`config.mk`:
```
export PLATFORM = ihp-sg13g2
export DESIGN_NAME = lsu_mc_flat
export DESIGN_NICKNAME = d
export VERILOG_FILES = /design/src/rtl/lsu_mc_pkg.sv /design/src/rtl/lsu_mc_if.sv /design/src/rtl/lsu_lane_align.sv /design/src/rtl/lsu_mc.sv /design/src/flat_wrapper.sv
export SDC_FILE = /design/constraint.sdc
export NUM_CORES = 1
export LEC_CHECK = 0
export BUFFER_PORTS_ARGS = -buffer_cell sg13g2_buf_4
export CAP_MARGIN = 5
export CELL_PAD_IN_SITES_DETAIL_PLACEMENT = 1
export CELL_PAD_IN_SITES_GLOBAL_PLACEMENT = 1
export CORE_AREA = 18 18 169 172
export CTS_CLUSTER_DIAMETER = 200
export DETAILED_ROUTE_END_ITERATION = 8
export DIE_AREA = 0 0 187 190
export HOLD_SLACK_MARGIN = 0.05
export PLACE_DENSITY = 0.85
export SYNTH_ARGS = -nofsm -noshare
export SYNTH_HDL_FRONTEND = slang
export SYNTH_HIERARCHICAL = 1
export SYNTH_SLANG_ARGS = --single-unit
export TNS_END_PERCENT = 100
```
`constraint.sdc`:
```
create_clock -name clk -period 4.65 [get_ports clk]
set_clock_uncertainty 0.05 [all_clocks]
set_input_delay 0 -clock clk [delete_from_list [all_inputs] [get_ports clk]]
set_output_delay 0 -clock clk [all_outputs]
set_load 0.02 [all_outputs]
```
`src/rtl/lsu_mc_pkg.sv`:
```
`default_nettype none
// ============================================================================
// Module   : lsu_mc_pkg
// Purpose  : Shared definitions for the multi-cycle load/store unit.
//            Operation codes ({is_store, funct3}), FSM state encoding and
//            the access-width byte-mask helper.
// Ports    : none (package)
// Revision : 1.0 - initial release
// ============================================================================
package lsu_mc_pkg;

    // Operation codes, {is_store, funct3}
    localparam logic [3:0] LSU_LB  = 4'b0000;
    localparam logic [3:0] LSU_LH  = 4'b0001;
    localparam logic [3:0] LSU_LW  = 4'b0010;
    localparam logic [3:0] LSU_LD  = 4'b0011;
    localparam logic [3:0] LSU_LBU = 4'b0100;
    localparam logic [3:0] LSU_LHU = 4'b0101;
    localparam logic [3:0] LSU_LWU = 4'b0110;
    localparam logic [3:0] LSU_SB  = 4'b1000;
    localparam logic [3:0] LSU_SH  = 4'b1001;
    localparam logic [3:0] LSU_SW  = 4'b1010;
    localparam logic [3:0] LSU_SD  = 4'b1011;

    // Controller states
    typedef enum logic [2:0] {
        ST_IDLE  = 3'd0,
        ST_MREQ  = 3'd1,
        ST_MWAIT = 3'd2,
        ST_RESP  = 3'd3,
        ST_ERR   = 3'd4
    } lsu_state_e;

    // Byte mask of an access of size 2**size bytes, right-aligned.
    function automatic logic [7:0] lsu_width_mask(input logic [1:0] size);
        logic [7:0] mask;
        case (size)
            2'd0:    mask = 8'h01;
            2'd1:    mask = 8'h03;
            2'd2:    mask = 8'h0F;
            default: mask = 8'hFF;
        endcase
        return mask;
    endfunction

endpackage
`default_nettype wire

```
`src/rtl/lsu_mc_if.sv`:
```
`default_nettype none
// ============================================================================
// Module   : lsu_mc_if
// Purpose  : Bundles the pipeline request/response channel and the data
//            memory channel of the load/store unit.
// Ports    : none; modports
//              slave  - the load/store unit itself
//              master - the surrounding pipeline + memory environment
// Revision : 1.0 - initial release
// ============================================================================
interface lsu_mc_if #(
    parameter int XLEN   = 32,
    parameter int ADDR_W = 32
);
    localparam int NB = XLEN / 8;

    // Pipeline side
    logic              req_valid;
    logic              req_ready;
    logic [3:0]        req_op;
    logic [ADDR_W-1:0] req_addr;
    logic [XLEN-1:0]   req_wdata;
    logic              rsp_valid;
    logic [XLEN-1:0]   rsp_data;
    logic              rsp_err;

    // Memory side
    logic              mem_req_valid;
    logic              mem_req_ready;
    logic              mem_we;
    logic [ADDR_W-1:0] mem_addr;
    logic [NB-1:0]     mem_be;
    logic [XLEN-1:0]   mem_wdata;
    logic              mem_rsp_valid;
    logic [XLEN-1:0]   mem_rdata;

    modport slave (
        input  req_valid, req_op, req_addr, req_wdata,
        output req_ready, rsp_valid, rsp_data, rsp_err,
        output mem_req_valid, mem_we, mem_addr, mem_be, mem_wdata,
        input  mem_req_ready, mem_rsp_valid, mem_rdata
    );

    modport master (
        output req_valid, req_op, req_addr, req_wdata,
        input  req_ready, rsp_valid, rsp_data, rsp_err,
        input  mem_req_valid, mem_we, mem_addr, mem_be, mem_wdata,
        output mem_req_ready, mem_rsp_valid, mem_rdata
    );

endinterface
`default_nettype wire

```
`src/rtl/lsu_lane_align.sv`:
```
`default_nettype none
// ============================================================================
// Module   : lsu_lane_align
// Purpose  : Combinational lane steering for the load/store unit.
//            Computes byte enables and lane-shifted store data, flags
//            illegal or misaligned accesses, and extracts/extends the
//            addressed bytes of a memory read word.
// Ports    : i_op        operation {is_store, funct3}
//            i_off       byte offset within the memory word
//            i_wdata     right-aligned store data
//            i_rdata     full-width memory read word
//            o_be        byte enables
//            o_wdata_sh  store data shifted into lane position
//            o_rdata_ext extracted and sign/zero-extended load data
//            o_misaligned, o_illegal  access fault flags
// Revision : 1.0 - initial release
// ============================================================================
module lsu_lane_align
    import lsu_mc_pkg::*;
#(
    parameter int XLEN = 32,
    localparam int NB   = XLEN / 8,
    localparam int OFFW = $clog2(NB)
) (
    input  wire logic [3:0]      i_op,
    input  wire logic [OFFW-1:0] i_off,
    input  wire logic [XLEN-1:0] i_wdata,
    input  wire logic [XLEN-1:0] i_rdata,
    output logic [NB-1:0]        o_be,
    output logic [XLEN-1:0]      o_wdata_sh,
    output logic [XLEN-1:0]      o_rdata_ext,
    output logic                 o_misaligned,
    output logic                 o_illegal
);

    logic [2:0]      w_off3;
    logic [1:0]      w_size;
    logic [NB-1:0]   w_mask;
    logic [XLEN-1:0] w_rsh;

    assign w_off3 = 3'(i_off);
    assign w_size = i_op[1:0];
    assign w_mask = NB'(lsu_width_mask(w_size));

    // (1 << size) - 1 wraps to 3'b111 for doublewords, so one expression
    // covers every size.
    assign o_misaligned = |(w_off3 & ((3'd1 << w_size) - 3'd1));

    always_comb begin
        o_illegal = 1'b0;
        if (i_op == 4'b0111 || i_op[3:2] == 2'b11) begin
            o_illegal = 1'b1;
        end
        if (XLEN == 32 && (i_op == LSU_LD || i_op == LSU_LWU || i_op == LSU_SD)) begin
            o_illegal = 1'b1;
        end
    end

    assign o_be       = w_mask << i_off;
    assign o_wdata_sh = i_wdata << {i_off, 3'b000};
    assign w_rsh      = i_rdata >> {i_off, 3'b000};

    // Sized casts of signed operands sign-extend; unsigned ones zero-extend.
    always_comb begin
        o_rdata_ext = '0;
        case (i_op[2:0])
            3'b000:  o_rdata_ext = XLEN'($signed(w_rsh[7:0]));
            3'b001:  o_rdata_ext = XLEN'($signed(w_rsh[15:0]));
            3'b010:  o_rdata_ext = XLEN'($signed(w_rsh[31:0]));
            3'b011:  o_rdata_ext = w_rsh;
            3'b100:  o_rdata_ext = XLEN'(w_rsh[7:0]);
            3'b101:  o_rdata_ext = XLEN'(w_rsh[15:0]);
            3'b110:  o_rdata_ext = XLEN'(w_rsh[31:0]);
            default: o_rdata_ext = '0;
        endcase
    end

endmodule
`default_nettype wire

```
`src/rtl/lsu_mc.sv`:
```
`default_nettype none
// ============================================================================
// Module   : lsu_mc
// Purpose  : Multi-cycle load/store unit between execute stage and data
//            memory. One transaction outstanding; faults are answered
//            without touching memory.
// Ports    : clk  system clock
//            rst  asynchronous active-high reset
//            bus  lsu_mc_if.slave - pipeline req/rsp and memory channel
// Revision : 1.0 - initial release
// ============================================================================
module lsu_mc
    import lsu_mc_pkg::*;
#(
    parameter int XLEN   = 32,
    parameter int ADDR_W = 32
) (
    input  wire logic clk,
    input  wire logic rst,
    lsu_mc_if.slave   bus
);

    localparam int NB   = XLEN / 8;
    localparam int OFFW = $clog2(NB);

    lsu_state_e        r_state;
    logic [3:0]        r_op;
    logic [OFFW-1:0]   r_off;
    logic              r_mem_req_valid;
    logic              r_mem_we;
    logic [ADDR_W-1:0] r_mem_addr;
    logic [NB-1:0]     r_mem_be;
    logic [XLEN-1:0]   r_mem_wdata;
    logic              r_rsp_valid;
    logic              r_rsp_err;
    logic [XLEN-1:0]   r_rsp_data;

    logic [3:0]        w_op;
    logic [OFFW-1:0]   w_off;
    logic [NB-1:0]     w_be;
    logic [XLEN-1:0]   w_wdata_sh;
    logic [XLEN-1:0]   w_rdata_ext;
    logic              w_misaligned;
    logic              w_illegal;

    // One aligner serves both phases: in IDLE it looks at the incoming
    // request, afterwards at the captured op/offset for load extraction.
    assign w_op  = (r_state == ST_IDLE) ? bus.req_op : r_op;
    assign w_off = (r_state == ST_IDLE) ? bus.req_addr[OFFW-1:0] : r_off;

    lsu_lane_align #(
        .XLEN (XLEN)
    ) u_align (
        .i_op         (w_op),
        .i_off        (w_off),
        .i_wdata      (bus.req_wdata),
        .i_rdata      (bus.mem_rdata),
        .o_be         (w_be),
        .o_wdata_sh   (w_wdata_sh),
        .o_rdata_ext  (w_rdata_ext),
        .o_misaligned (w_misaligned),
        .o_illegal    (w_illegal)
    );

    always_ff @(posedge clk or posedge rst) begin
        if (rst) begin
            r_state         <= ST_IDLE;
            r_op            <= '0;
            r_off           <= '0;
            r_mem_req_valid <= 1'b0;
            r_mem_we        <= 1'b0;
            r_mem_addr      <= '0;
            r_mem_be        <= '0;
            r_mem_wdata     <= '0;
            r_rsp_valid     <= 1'b0;
            r_rsp_err       <= 1'b0;
            r_rsp_data      <= '0;
        end else begin
            // Response strobe lasts exactly one cycle.
            r_rsp_valid <= 1'b0;
            r_rsp_err   <= 1'b0;
            r_rsp_data  <= '0;
            case (r_state)
                ST_IDLE: begin
                    if (bus.req_valid) begin
                        r_op  <= bus.req_op;
                        r_off <= bus.req_addr[OFFW-1:0];
                        if (w_illegal || w_misaligned) begin
                            r_state     <= ST_ERR;
                            r_rsp_valid <= 1'b1;
                            r_rsp_err   <= 1'b1;
                        end else begin
                            r_state         <= ST_MREQ;
                            r_mem_req_valid <= 1'b1;
                            r_mem_we        <= bus.req_op[3];
                            r_mem_addr      <= {bus.req_addr[ADDR_W-1:OFFW], {OFFW{1'b0}}};
                            r_mem_be        <= w_be;
                            r_mem_wdata     <= w_wdata_sh;
                        end
                    end
                end
                ST_MREQ: begin
                    if (bus.mem_req_ready) begin
                        r_mem_req_valid <= 1'b0;
                        r_state         <= ST_MWAIT;
                    end
                end
                ST_MWAIT: begin
                    if (bus.mem_rsp_valid) begin
                        r_rsp_valid <= 1'b1;
                        r_rsp_data  <= r_op[3] ? '0 : w_rdata_ext;
                        r_state     <= ST_RESP;
                    end
                end
                ST_RESP: r_state <= ST_IDLE;
                ST_ERR:  r_state <= ST_IDLE;
                default: r_state <= ST_IDLE;
            endcase
        end
    end

    // Held low during reset so nothing is accepted while rst is high.
    assign bus.req_ready     = (r_state == ST_IDLE) && !rst;
    assign bus.rsp_valid     = r_rsp_valid;
    assign bus.rsp_err       = r_rsp_err;
    assign bus.rsp_data      = r_rsp_data;
    assign bus.mem_req_valid = r_mem_req_valid;
    assign bus.mem_we        = r_mem_we;
    assign bus.mem_addr      = r_mem_addr;
    assign bus.mem_be        = r_mem_be;
    assign bus.mem_wdata     = r_mem_wdata;

endmodule
`default_nettype wire
```
`src/flat_wrapper.sv`:
```
// flat-port wrapper written by rule: the top's interface ports become plain ports
module lsu_mc_flat import lsu_mc_pkg::*;
#(
    parameter int XLEN   = 32,
    parameter int ADDR_W = 32
)
  (clk, rst, bus_req_valid, bus_req_op, bus_req_addr, bus_req_wdata, bus_req_ready, bus_rsp_valid, bus_rsp_data, bus_rsp_err, bus_mem_req_valid, bus_mem_we, bus_mem_addr, bus_mem_be, bus_mem_wdata, bus_mem_req_ready, bus_mem_rsp_valid, bus_mem_rdata);
  lsu_mc_if #(.XLEN(XLEN), .ADDR_W(ADDR_W)) bus_i ();
  input  wire logic clk;
  input  wire logic rst;
  input wire logic [$bits(bus_i.req_valid)-1:0] bus_req_valid;
  input wire logic [$bits(bus_i.req_op)-1:0] bus_req_op;
  input wire logic [$bits(bus_i.req_addr)-1:0] bus_req_addr;
  input wire logic [$bits(bus_i.req_wdata)-1:0] bus_req_wdata;
  output wire logic [$bits(bus_i.req_ready)-1:0] bus_req_ready;
  output wire logic [$bits(bus_i.rsp_valid)-1:0] bus_rsp_valid;
  output wire logic [$bits(bus_i.rsp_data)-1:0] bus_rsp_data;
  output wire logic [$bits(bus_i.rsp_err)-1:0] bus_rsp_err;
  output wire logic [$bits(bus_i.mem_req_valid)-1:0] bus_mem_req_valid;
  output wire logic [$bits(bus_i.mem_we)-1:0] bus_mem_we;
  output wire logic [$bits(bus_i.mem_addr)-1:0] bus_mem_addr;
  output wire logic [$bits(bus_i.mem_be)-1:0] bus_mem_be;
  output wire logic [$bits(bus_i.mem_wdata)-1:0] bus_mem_wdata;
  input wire logic [$bits(bus_i.mem_req_ready)-1:0] bus_mem_req_ready;
  input wire logic [$bits(bus_i.mem_rsp_valid)-1:0] bus_mem_rsp_valid;
  input wire logic [$bits(bus_i.mem_rdata)-1:0] bus_mem_rdata;
  assign bus_i.req_valid = bus_req_valid;
  assign bus_i.req_op = bus_req_op;
  assign bus_i.req_addr = bus_req_addr;
  assign bus_i.req_wdata = bus_req_wdata;
  assign bus_req_ready = bus_i.req_ready;
  assign bus_rsp_valid = bus_i.rsp_valid;
  assign bus_rsp_data = bus_i.rsp_data;
  assign bus_rsp_err = bus_i.rsp_err;
  assign bus_mem_req_valid = bus_i.mem_req_valid;
  assign bus_mem_we = bus_i.mem_we;
  assign bus_mem_addr = bus_i.mem_addr;
  assign bus_mem_be = bus_i.mem_be;
  assign bus_mem_wdata = bus_i.mem_wdata;
  assign bus_i.mem_req_ready = bus_mem_req_ready;
  assign bus_i.mem_rsp_valid = bus_mem_rsp_valid;
  assign bus_i.mem_rdata = bus_mem_rdata;
  lsu_mc #(.XLEN(XLEN), .ADDR_W(ADDR_W)) u_core (.clk(clk), .rst(rst), .bus(bus_i));
endmodule
```
After elaboration in Yosys (flattened, before gate mapping)
Index checks and enable logic that the tools add are counted.
{ "word_totals": {"wordCells": 76, "inputBits": 105, "out_inout_bits": 105, "regBits": 111} }
{ "op_classes": {"eq_ne": 19, "muxes": 23, "reduce_logical": 16, "n_addsub": 1, "shift": 4, "bitwise": 2} }
{ "ops": {"columns": ["op", "n"], "rows": [
  ["$pmux W32 S5", 1],
  ["$mux W32", 3],
  ["$shl A32 B5 Y32", 1],
  ["$shr A32 B5 Y32", 1],
  ["$mux W3", 4],
  ["$pmux W4 S3", 1],
  ["$eq A3 B2 Y1 const B", 3],
  ["$eq A3 B3 Y1 const B", 3],
  ["$mux W1", 9],
  ["$pmux W3 S3", 1],
  ["$eq A4 B3 Y1 const B", 2],
  ["$ne A2 B2 Y1 const B", 4],
  ["$eq A3 B1 Y1 const B", 2],
  ["$logic_not A3 Y1", 2],
  ["$reduce_and A3 Y1", 2],
  ["$reduce_or A3 Y1", 2],
  ["$eq A2 B2 Y1 const B", 2],
  ["$eq A4 B2 Y1 const B", 1],
  ["$eq A4 B4 Y1 const B", 1],
  ["$logic_or A1 B1 Y1", 4],
  ["$mux W4", 1],
  ["$pmux W1 S2", 2],
  ["$reduce_and A4 Y1", 1],
  ["$shl A4 B2 Y4", 1],
  ["other kinds (11)", 11]
]} }

Logic depth before layout (Yosys ltp)
Gate-level depths: netlist of the first run.
{ "logic_depth": {"depth_word": 10, "mapped_depth": 13, "mapped_depth_nobuf": 7} }

By module
Netlist of the first run, hierarchy kept.
{ "by_module_without_submodules": {"columns": ["module", "cells_per_inst", "area_each_um2", "n_inst", "seq_area_each_um2"], "rows": [
  ["lsu_mc", 262, 7551.5, 1, 5437.8],
  ["lsu_lane_align", 207, 2256.8, 1, 0.0]
]} }

Least setup slack after synthesis of the first run
OpenSTA, ideal clock, no wires.
{ "synth_path": {"kind": "input to output", "startpoint": "input port rst", "endpoint": "output port bus_req_ready", "stages": 2, "arrival_ns": 1.977, "setup_slack_ns": 2.623, "path_buffers": 0, "t_required_ns": 4.600, "path_cell_list": "inv_1 -> and2_1"} }
{ "synth_via": {"elab_chain_cells": 2} }
{ "synth_rtl": {"columns": ["element", "line_no", "source"], "rows": [
  ["from (decl)", "flat_wrapper.sv:10", "input wire logic rst;"],
  ["$logic_not A1 Y1 (no line)", null, null],
  ["$logic_and A1 B1 Y1", "lsu_mc.sv:123", "assign bus.req_ready = (r_state == ST_IDLE) && !rst;"],
  ["to (decl)", "flat_wrapper.sv:15", "output wire logic [$bits(bus_i.req_ready)-1:0] bus_req_ready;"]
]} }
Every way passes these cells.

Final worst setup path of the first run
{ "layout_path": {"startpoint": "register u_core.r_state[2]", "endpoint": "register u_core.r_mem_addr[16] (netlist: u_core/bus.mem_addr[16])"} }
{ "layout_via": {"elab_chain_cells": 9, "elab_cells_between_ends": 20, "classes_between": "1 x add/sub; 5 x eq/ne; 1 x shift; 4 x mux; 2 x bitwise; 7 x reduce/logical"} }
{ "layout_rtl": {"columns": ["element", "line_no", "source"], "rows": [
  ["from (decl)", "lsu_mc.sv:26", "lsu_state_e r_state;"],
  ["from (signal assigned)", "lsu_mc.sv:67", "r_state <= ST_IDLE;"],
  ["from (signal assigned)", "lsu_mc.sv:89", "r_state <= ST_ERR;"],
  ["from (signal assigned)", "lsu_mc.sv:93", "r_state <= ST_MREQ;"],
  ["$logic_not A3 Y1", "lsu_mc.sv:48", "assign w_op = (r_state == ST_IDLE) ? bus.req_op : r_op;"],
  ["$mux W4", "lsu_mc.sv:48", null],
  ["via u_core.w_op[1]", "lsu_mc.sv:38", "logic [3:0] w_op;"],
  ["$shl A1 B2 Y3", "lsu_lane_align.sv:47", "assign o_misaligned = |(w_off3 & ((3'd1 << w_size) - 3'd1));"],
  ["$sub A3 B1 Y3", "lsu_lane_align.sv:47", null],
  ["$and A2 B3 Y3", "lsu_lane_align.sv:47", null],
  ["$reduce_or A3 Y1", "lsu_lane_align.sv:47", null],
  ["via u_core.w_misaligned", "lsu_mc.sv:43", "logic w_misaligned;"],
  ["$logic_or A1 B1 Y1", "lsu_mc.sv:88", "if (w_illegal || w_misaligned) begin"],
  ["$not A1 Y1 (no line)", null, null],
  ["$reduce_and A3 Y1 (no line)", null, null],
  ["to (signal assigned)", "lsu_mc.sv:96", "r_mem_addr <= {bus.req_addr[ADDR_W-1:OFFW], {OFFW{1'b0}}};"],
  ["to (decl)", "lsu_mc.sv:31", "logic [ADDR_W-1:0] r_mem_addr;"]
]} }
The timed path passes the listed nets, and every way through them passes these cells.
A chain may end at the register's enable or synchronous reset.

==> qor.yml, run 1 <==
sta:
  slew_headroom_pct: 80.3
  rsz0062_at_grt: "false"
  fin_hold_ws_ns: 0.0570
  tns_ns: 0
  fin_crit_sh_pct: 63.0
  period_minus_slack_ns: 2.93
  hold_viol: 0
  setup_viol: 0
  drv_fanout: 1
  fmax_mhz: 342
  finalMaxSlewViolations: 0
  worstMarginPinSlew_ns: 0.495
clock_network:
  post-cts-setup-buffers: 0
  htree_levels: 4
  postCtsResizedCells: 0
  cts_tree: "built"
  clock-sinks: 111
  clk_latency_ns: 0.30
  clockBufferDepth: 2
  clk_pin_slew_ns: 0.03
  numCtsBuffers: 17
  clock-root-buffer: "buf_8"
logic_synthesis:
  yosysWarnings: 5
  synth-main-ff-cell: "dfrbpq_1"
  synth_area_leaders: "dfrbpq_1 55%, mux2_1 17%, and2_1 4.1%, o21ai_1 2.9%, a21oi_1 2.8%"
  syn_area_per_cell_um2: 20.9
  synth_area_um2: 9810
  yosysSeqAreaShare_pct: 55.4
  yosysUniqueCellTypes: 30
  syn_inst: 469
  synth_top_cell_area_share_pct: 55.4
  synth_top_area_cell: "dfrbpq_1"
  synth_seq_cells: 111
routing:
  dr_total_vias: 5097
  avgViaCountPerCell: 6.22
  routed_wl_um: 30600
  drt_pass1_iterations: 5
  antenna_left: 0
  remaining_drc_errors: 0
  routedWlPerCell_um: 37.4
  drt_iter0_markers: 352
setup_path:
  crit_required_ns: 4.77
  crit_top_cell: "buf_1"
  worst_setup_path_start_kind: "flop"
  slowest_delay_ns: 0.36
  cp-end-kind: "flop"
  critical_path_arrival_ns: 3.05
  crit_path_top_delay_cell: "nor3_2"
  path_class: "flop to flop"
  path_cells: "nor3_2, mux2_2, buf_1, nor2_1, nor2_1, nor2_2, nand3_1, buf_1, buf_1, buf_1, buf_1, buf_1, mux2_1"
  crit_buf_inv: 6
  critPathMaxFanout: 8
  critPathTopFamily: "buffers and inverters"
die:
  pin_count: 210
  core_area_um2: 22800
  initial_utilization_pct: 43.0
  dieArea_um2: 35500
  num_rows: 40
  chipWidth_um: 187
  tap_cells: 0
  fp.dieH_um: 190
status:
  violations: "max-fanout violations"
  status: "finished, violations left"
pwr:
  ir_drop_uv: 3360
  power.leakage_uw: 0.548
  p_per_area_nw_per_um2: 307
cells_and_area:
  postLayoutCoreUtil_pct: 67.3
  multi_input_area_um2: 4010
  final_cells: 820
  diodes: 0
  drive_gt1_share_pct: 29.1
  area_growth_pct: 56.3
  design_area_um2: 15300
  nFillCells: 1267
  nets: 926
  ff_latch_area_um2: 5440
hold_path:
  holdCritPathClass: "input port to flop"
placed_design:
  port_buffers: 207
  place_inst: 701
  dp_hpwl_um: 20400
  finalWeightedCongestion: 0.566
  place_area_um2: 12900
global_route:
  gr-total-overflow: 0
  grt_pass1_vias: 5339
  grtUsageTotal_pct: 11.4
  grt_start_max_net_pins: 17
  grt_pass1_wl_um: 44800
  antenna_found_initial: 0
flow_run:
  max_cap_violations: 0
[Yosys cell counts (all sizes together), types with 9 or more instances]
| library cell | count |
|---|---|
| o21ai | 31 |
| buf | 33 |
| and2 | 44 |
| dfrbpq | 111 |
| nor2 | 19 |
| a21oi | 31 |
| a21o | 9 |
| nand2b | 11 |
| nand2 | 20 |
| mux2 | 98 |
| nor2b | 22 |
[path summary, 6_finish.rpt]
kind                                         start                       end  slack, ns  cells after the start
max                              u_core/r_state[2]   u_core/bus.mem_addr[16]       1.72                     13
min                              bus_req_wdata[23]  u_core/bus.mem_wdata[31]       0.06                      3
max reg2reg                      u_core/r_state[2]   u_core/bus.mem_addr[16]       1.72                     13
min reg2reg                u_core/bus.mem_wdata[8]   u_core/bus.mem_wdata[8]       0.27                      1
max in group asynchronous                      rst            u_core/r_op[3]       2.92                      8
min in group asynchronous                      rst   u_core/bus.rsp_data[10]       0.40                      3
[report_power, final]
part           switching (uW)  internal (uW)
sequential                153           1770
clock                     277            516
combinational             963           1020
total                    1390           3310
[timing repair]
| action | CTS | global route |
|---|---|---|
| endpoints found under the hold margin | 103 | 0 |
| hold buffers | 101 | 0 |
| setup endpoints to repair | 0 | 0 |
[worst register-to-register path: cells and delay by family (launching register included)]
| family | cells | stage delay, ns |
|---|---|---|
| flops | 1 | 0.23 |
| mux | 2 | 0.46 |
| buf+inv | 6 | 1.10 |
| simple gates | 5 | 0.97 |
[registers in the layout, summed over array words and instances, names as in the netlist]
register and count:
u_core/bus.mem_addr 30, u_core/bus.mem_be 4, u_core/bus.mem_req_valid 1, u_core/bus.mem_wdata 32, u_core/bus.mem_we 1, u_core/bus.rsp_data 32, u_core/bus.rsp_err 1, u_core/bus.rsp_valid 1
u_core/r_off 2, u_core/r_op 4, u_core/r_state 3
[area by class of cell]
class,instances,area share (%)
tie,2,0.0947
clock inverter,1,0.0355
multi-input combinational,316,26.2
inverter,8,0.296
timing repair buffer,365,33.1
clock buffer,17,4.89
sequential,111,35.5
[metal layers]
layer   GRT usage (%)  share of wire [%]  wire, um  vias up
Metal5              0               0.11        33        -
Metal4          0.111                3.0       926        4
Metal3           15.6                 40     12200      156
Metal2           31.3                 57     17500     2494
Metal1              -                  -         -     2443
[through the flow]
stage / worst slack (ns) / power [uW]
after floorplan: 2.48 / 3020
final: 1.72 / 4700
after global placement: 2.00 / 3650
after global routing: 1.48 / 4900
after CTS: 1.79 / 4640
after detailed placement: 1.80 / 3710
[kinds of logic after synthesis]
kind of cell           share of synthesized area [%]
other                                         0.0740
and+or+nand+nor                                 11.4
DFF                                             55.4
AOI/OAI and AO/OA                               8.91
buffers and inverters                           3.59
muxes                                           20.6
[cells in the final DEF, fill, tap and decap left out]
cell,Yosys,final
a221oi_1,8,8
buf_8,1,1
a21oi_1,30,30
nor4_2,1,1
nand2_1,19,19
nor2b_1,22,22
mux2_2,6,6
o21ai_1,31,31
nor3_2,2,2
or3_2,1,1
nor2_1,17,17
and3_1,1,1
buf_1,16,57
nand2b_1,11,11
nor2_2,2,2
inv_2,1,1
mux2_1,92,92
buf_16,0,16
a21oi_2,1,1
mux4_1,6,6
nand2_2,1,1
nand3_1,2,2
a21o_1,9,9
a22oi_1,7,7
buf_4,4,207
tielo,1,2
and2_1,44,44
dlygate4sd3_1,0,101
inv_1,7,8
dfrbpq_1,111,111
nor3_1,3,3
(Power assumes the default switching activity.)
==> inputs of run 2 (changes only) <==
--- a/config.mk
+++ b/config.mk
@@ -5,16 +5,17 @@
 export SDC_FILE = /design/constraint.sdc
 export NUM_CORES = 1
 export LEC_CHECK = 0
+export ABC_AREA = 1
 export BUFFER_PORTS_ARGS = -buffer_cell sg13g2_buf_4
 export CAP_MARGIN = 5
 export CELL_PAD_IN_SITES_DETAIL_PLACEMENT = 1
 export CELL_PAD_IN_SITES_GLOBAL_PLACEMENT = 1
-export CORE_AREA = 18 18 169 172
+export CORE_AREA = 18 18 183 186
 export CTS_CLUSTER_DIAMETER = 200
 export DETAILED_ROUTE_END_ITERATION = 8
-export DIE_AREA = 0 0 187 190
+export DIE_AREA = 0 0 201 204
 export HOLD_SLACK_MARGIN = 0.05
-export PLACE_DENSITY = 0.85
+export PLACE_DENSITY = 0.8
 export SYNTH_ARGS = -nofsm -noshare
 export SYNTH_HDL_FRONTEND = slang
 export SYNTH_HIERARCHICAL = 1
==> constraint.sdc (replaced) <==
create_clock -name clk -period 2.9 [get_ports clk]
set_clock_uncertainty 0.05 [all_clocks]
set_input_delay 0 -clock clk [delete_from_list [all_inputs] [get_ports clk]]
set_output_delay 0 -clock clk [all_outputs]
set_load 0.02 [all_outputs]
==> run 2 against run 1 <==
The run still ends with max-fanout violations unresolved. Critical path depth rose by 1. Total power rose by 68%. Setup slack got worse by 1.5 ns. Wire length rose by 10%. Core utilization fell by 6.7 points. Register-to-register slack got worse by 1.5 ns. Hold slack got worse by 0.0077 ns. Synthesized cell count rose by 55%. Design area rose by 8.2%. Largest cell class is now non-clock buffers.
==> qor.yml, run 2 <==
cells_and_area:
  diodes: 0  # unchanged
  postLayoutCoreUtil_pct: 60.6  # -6.7 points
  final_common_cell: "buf_4"
  nets: 1236  # +33%
  area_growth_pct: 58.3
  drive_gt1_share_pct: 21.0  # -8.2 points
  final_cell_mix: "207 x buf_4, 144 x nand2_1, 140 x dlygate4sd3_1, 112 x inv_1, 111 x dfrbpq_1"
  design_area_um2: 16600  # +8.2%
sta:
  slew_headroom_pct: 88.1  # +7.9 points
  fin_crit_sh_pct: 93.9  # +31 points
  worstMarginPinSlew_ns: 0.298  # -0.197 ns
  tns_ns: 0  # unchanged
  finalMaxSlewViolations: 0  # unchanged
  drv_fanout: 1  # unchanged
  period_minus_slack_ns: 2.72  # -0.204 ns
  hold_viol: 0  # unchanged
  rsz0062_at_grt: "false"
  fmax_mhz: 367  # +7.5%
  setup_viol: 0  # unchanged
logic_synthesis:
  synth_top_cell_area_share_pct: 51.9  # -3.6 points
  yosys.cell_count.top_type: "nand2_1"
  synth-compound-area-share_pct: 15.3  # +6.4 points
  synth_top_area_cell: "dfrbpq_1"
  synth_seq_cells: 111  # unchanged
  yosysWarnings: 5  # unchanged
  syn_inst: 725  # +55%
  synthMuxAreaShare_pct: 0  # -21 points
  yosysSeqAreaShare_pct: 51.9  # -3.6 points
  ys_top_cells_by_count: "144 x nand2_1, 111 x dfrbpq_1, 111 x inv_1"
  synth_area_leaders: "dfrbpq_1 52%, nand2_1 10%, o21ai_1 8.8%, inv_1 5.8%, a21oi_1 4.5%"
  syn_area_per_cell_um2: 14.5  # -31%
  synthSimpleGateAreaFrac_pct: 20.9  # +9.5 points
  synth_xor_area_share_pct: 0  # unchanged
  synth_area_um2: 10500  # +6.9%
  synth-main-ff-cell: "dfrbpq_1"
  yosysUniqueCellTypes: 27  # -10%
  synth_comb_area_leader: "simple AND/OR/NAND/NOR gates"
placed_design:
  dp_hpwl_um: 23200  # +14%
  place_area_um2: 13500  # +4.6%
  port_buffers: 207  # unchanged
  finalWeightedCongestion: 0.566  # about the same
setup_path:
  reg2reg_depth: 14  # +1
  critPathMaxFanout: 8  # unchanged
  worst_setup_path_start_kind: "flop"
  rr_startpoint: "u_core/r_state[1]"
  cp-end-kind: "flop"
  ff2ff_setup_slack_ns: 0.18  # -1.55 ns
  critical_path_arrival_ns: 2.85  # -0.20 ns
  path_class: "flop to flop"
  worstReg2RegEnd: "u_core/bus.rsp_data[11]"
  crit_required_ns: 3.02  # -1.75 ns
global_route:
  antenna_found_initial: 0  # unchanged
  grt_start_max_net_pins: 17  # unchanged
  grt_pass1_wl_um: 50600  # +13%
  grtUsageTotal_pct: 11.0  # -0.37 points
  grt_pass1_vias: 6632  # +24%
  gr-total-overflow: 0  # unchanged
die:
  initial_utilization_pct: 38.3  # -4.8 points
  pin_count: 210  # unchanged
  num_rows: 44  # +10%
  chipWidth_um: 201  # +7.5%
  tap_cells: 0  # unchanged
  core_area_um2: 27400  # +20%
  dieArea_um2: 41000  # +15%
  fp.dieH_um: 204  # +7.4%
clock_network:
  clk_latency_ns: 0.30  # about the same
  clock-sinks: 111  # unchanged
  clockBufferDepth: 2  # unchanged
  htree_levels: 4  # unchanged
  clk_pin_slew_ns: 0.03  # about the same
  numCtsBuffers: 17  # unchanged
  clock-root-buffer: "buf_8"
  cts_tree: "built"
hold_path:
  holdCritPathClass: "input port to flop"
  hold_depth: 6  # +3
  min_from: "bus_mem_rdata[29]"
  holdPathEnd: "u_core/bus.rsp_data[29]"
status:
  status: "finished, violations left"
  violations: "max-fanout violations"
flow_run:
  max_cap_violations: 0  # unchanged
routing:
  avgViaCountPerCell: 5.50  # -12%
  routed_wl_um: 33800  # +10%
  dr_total_vias: 6213  # +22%
  drt_iter0_markers: 360  # +2.3%
  remaining_drc_errors: 0  # unchanged
  antenna_left: 0  # unchanged
  drt_pass1_iterations: 5  # unchanged
  routedWlPerCell_um: 30.0  # -20%
pwr:
  p_per_area_nw_per_um2: 477  # +55%
  ir_drop_uv: 7760  # +130%
  power.leakage_uw: 0.710  # +30%
==> run 2: cell count changes after synthesis, moves of 10 or more <==
cell      previous run  this run
nand2_1             19       144
inv_1                7       111
mux2_1              92         0
o21ai_1             31       102
and2_1              44         0
nor2_1              17        51
nand3_1              2        33
a21oi_1             30        52
nor2b_1             22        36
nand2b_1            11         1
==> run 2: final cells by class <==
cell class / count / area (um2)
fillers: 1828 / 10800
repair buffers: 436 / 5940
flip-flops and latches: 111 / 5440
multi-input cells: 449 / 3800
clock buffers: 17 / 749
inverters: 114 / 640
tie cells: 2 / 14.5
clock inverters: 1 / 5.44
==> run 2: layer usage <==
| metal | wire, um | GRT usage (%) | up-vias |
|---|---|---|---|
| Metal1 | - | - | 3183 |
| Metal3 | 14000 | 16.2 | 107 |
| Metal2 | 19100 | 28.8 | 2921 |
| Metal5 | 7 | 0 | - |
| Metal4 | 707 | 0.179 | 2 |
==> run 2: cells by family after synthesis <==
kind of cell | Yosys count
simple gates | 278
other cells | 1
buf+inv | 164
flops | 111
compound gates | 171
==> run 2: where the power goes <==
part / switching, uW / internal [uW]
clock: 448 / 828
combinational: 1880 / 1830
sequential: 178 / 2740
==> run 2: how the worst max path moves through the flow <==
stage	start	end	cells past startpoint
after floorplan	rst	u_core/bus.mem_addr[10]	1
after global placement	u_core/r_state[2]	u_core/bus.mem_wdata[4]	15
after detailed placement	u_core/r_state[1]	u_core/bus.mem_addr[19]	15
after CTS	u_core/r_state[2]	u_core/bus.rsp_data[11]	14
after global routing	u_core/r_state[2]	u_core/bus.rsp_data[11]	14
final	u_core/r_state[1]	u_core/bus.rsp_data[11]	14
==> run 2: stage by stage <==
stage / setup WS (ns) / total power [uW] / hold slack, ns / cells
2_1_floorplan: 0.737 / 4840 / 0.00847 / 726
3_3_place_gp: 0.741 / 5790 / 0.124 / 970
3_5_place_dp: 0.593 / 5850 / 0.132 / 970
4_1_cts: 0.0811 / 7790 / 0.0513 / 1128
5_1_grt: 0.0405 / 8350 / 0.0818 / 1130
6_report: 0.177 / 7910 / 0.0494 / 1130
==> run 2: what timing repair did <==
action                                 in CTS  in global routing
endpoints found under the hold margin     103                  0
hold buffers                              140                  0
setup buffers                               0                  2
gates resized for setup                     0                  2
setup endpoints to repair                   0                  1
==> run 2: worst max-delay path: stages, from the launching register on <==
cell	delay (ns)
dfrbpq_1	0.19
nor2_2	0.10
nand2_2	0.12
o21ai_1	0.21
buf_1	0.23
buf_1	0.20
buf_1	0.15
buf_1	0.18
a21oi_1	0.08
o21ai_1	0.05
dlygate4sd3_1	0.39
nand3_1	0.08
dlygate4sd3_1	0.41
nand2_1	0.04
nor2b_1	0.12
==> inputs of run 3 (changes only) <==
--- a/config.mk
+++ b/config.mk
@@ -16,6 +16,8 @@
 export DIE_AREA = 0 0 201 204
 export HOLD_SLACK_MARGIN = 0.05
 export PLACE_DENSITY = 0.8
+export SETUP_SLACK_MARGIN = 0.2
+export SLEW_MARGIN = 30
 export SYNTH_ARGS = -nofsm -noshare
 export SYNTH_HDL_FRONTEND = slang
 export SYNTH_HIERARCHICAL = 1
==> run 3 against run 2 <==
The flow still finishes with violations (max-fanout violations). Sequential power hardly changed. Design area is 0.11% lower. Setup slack better by 0.14 ns. Clock power hardly changed. Total power is 0.37% lower. Sequential share of layout area hardly changed. Hold slack better by 0.0083 ns. Critical path depth is 1 lower. Core utilization is 0.066 points lower. Wire length hardly changed. Global-route usage hardly changed. Critical endpoint is now u_core/bus.rsp_data[1].
==> qor.yml, run 3 (synthesis gave the netlist of run 2 again) <==
clock_network:
  clock-sinks: 111  # unchanged
  clk_pin_slew_ns: 0.03  # about the same
  htree_levels: 4  # unchanged
  clockBufferDepth: 2  # unchanged
  cts_tree: "built"
  clk_latency_ns: 0.30  # about the same
  numCtsBuffers: 17  # unchanged
  clock-root-buffer: "buf_8"
die:
  core_area_um2: 27400  # unchanged
  pin_count: 210  # unchanged
  dieArea_um2: 41000  # unchanged
  tap_cells: 0  # unchanged
  initial_utilization_pct: 38.3  # unchanged
  chipWidth_um: 201  # unchanged
  fp.dieH_um: 204  # unchanged
  num_rows: 44  # unchanged
sta:
  period_minus_slack_ns: 2.58  # -0.142 ns
  drv_fanout: 1  # unchanged
  setup_viol: 0  # unchanged
  hold_viol: 0  # unchanged
  worstMarginPinSlew_ns: 0.298  # +0.00000238 ns
  rsz0062_at_grt: "true"
  slew_headroom_pct: 88.1  # about the same
  fmax_mhz: 387  # +5.5%
  fin_ws_ns: 0.318  # +0.142 ns
  fin_crit_sh_pct: 89.0  # -4.9 points
  tns_ns: 0  # unchanged
  finalMaxSlewViolations: 0  # unchanged
cells_and_area:
  drive_gt1_share_pct: 20.9  # -0.070 points
  final_common_cell: "buf_4"
  postLayoutCoreUtil_pct: 60.5  # -0.066 points
  nFillCells: 1826  # -0.11%
  design_area_um2: 16600  # -0.11%
  final_cell_mix: "207 x buf_4, 144 x nand2_1, 139 x dlygate4sd3_1, 112 x inv_1, 111 x dfrbpq_1"
  area_growth_pct: 58.1
  diodes: 0  # unchanged
  nets: 1235  # -0.081%
setup_path:
  worst_setup_path_start_kind: "flop"
  crit_required_ns: 3.02  # about the same
  critPathMaxFanout: 8  # unchanged
  critical_path_arrival_ns: 2.70  # -0.15 ns
  cp-end-kind: "flop"
  reg2reg_depth: 13  # -1
  path_class: "flop to flop"
routing:
  drt_iter0_markers: 380  # +5.6%
  avgViaCountPerCell: 5.53  # +0.67%
  remaining_drc_errors: 0  # unchanged
  drt_pass1_iterations: 5  # unchanged
  antenna_left: 0  # unchanged
  routed_wl_um: 33800  # about the same
  dr_total_vias: 6249  # +0.58%
  routedWlPerCell_um: 30.0  # about the same
global_route:
  gr-total-overflow: 0  # unchanged
  grt_pass1_wl_um: 50500  # about the same
  grtUsageTotal_pct: 11.0  # about the same
  grt_start_max_net_pins: 17  # unchanged
  antenna_found_initial: 0  # unchanged
  grt_pass1_vias: 6618  # -0.21%
pwr:
  total_power_uw: 7880  # -0.37%
  power.leakage_uw: 0.712  # +0.27%
  p_per_area_nw_per_um2: 475  # -0.26%
  ir_drop_uv: 7760  # about the same
placed_design:
  dp_hpwl_um: 23200  # unchanged
  place_area_um2: 13500  # unchanged
  pre_cts_slack_ns: 0.593  # unchanged
  finalWeightedCongestion: 0.566  # unchanged
  port_buffers: 207  # unchanged
status:
  violations: "max-fanout violations"
  status: "finished, violations left"
hold_path:
  holdCritPathClass: "input port to flop"
  hold_depth: 6  # unchanged
flow_run:
  max_cap_violations: 0  # unchanged
## run 3: repair_timing
item                                    in CTS  in global routing
setup buffers                                0                  2
hold endpoints to repair                   103                  0
hold buffers                               139                  0
endpoints found under the setup margin       0                  8
resized for setup                            0                  1
## run 3: metal layers
layer / vias to the layer above / wire, um / track usage (%)
Metal1: 3183 / - / -
Metal2: 2942 / 19000 / 28.9
Metal5: - / 0 / 0
Metal3: 124 / 14100 / 16.2
Metal4: 0 / 777 / 0.0843
## run 3: area by class of cell
type	count	area, um2	area share [%]
clock buffer	17	749	4.52
inverter	114	640	3.86
sequential	111	5440	32.8
multi-input combinational	449	3800	22.9
timing repair buffer	435	5920	35.7
tie	2	14.5	0.0876
clock inverter	1	5.44	0.0328
## run 3: final timing paths
check,slack (ns),startpoint,to
min in group asynchronous,0.35,rst,u_core/bus.rsp_valid
max reg2reg,0.32,u_core/r_state[1],u_core/bus.rsp_data[1]
min reg2reg,0.24,u_core/bus.mem_wdata[31],u_core/bus.mem_wdata[31]
max,0.32,u_core/r_state[1],u_core/bus.rsp_data[1]
max in group asynchronous,1.67,rst,u_core/bus.rsp_data[25]
min,0.06,bus_mem_rdata[29],u_core/bus.rsp_data[29]
## run 3: through the flow
stage          hold slack, ns  cells
4_1_cts                0.0513   1127
6_report               0.0576   1129
5_1_grt                0.0818   1129
3_3_place_gp            0.124    970
3_5_place_dp            0.132    970
2_1_floorplan         0.00847    726
## run 3: critical path, stage by stage, from the launching register on
cell,delay [ns]
dfrbpq_1,0.19
nor2_2,0.10
nand2_2,0.12
a21oi_2,0.23
buf_1,0.22
buf_1,0.17
buf_1,0.19
nor2_1,0.08
a21oi_1,0.07
dlygate4sd3_1,0.39
nand2_1,0.06
a21oi_1,0.09
dlygate4sd3_1,0.39
nor2b_1,0.10
## run 3: power breakdown
group          internal, uW  total [uW]  switching, uW
sequential             2740        2910            177
clock                   828        1270            445
combinational          1820        3690           1880
total                  5380        7880           2500
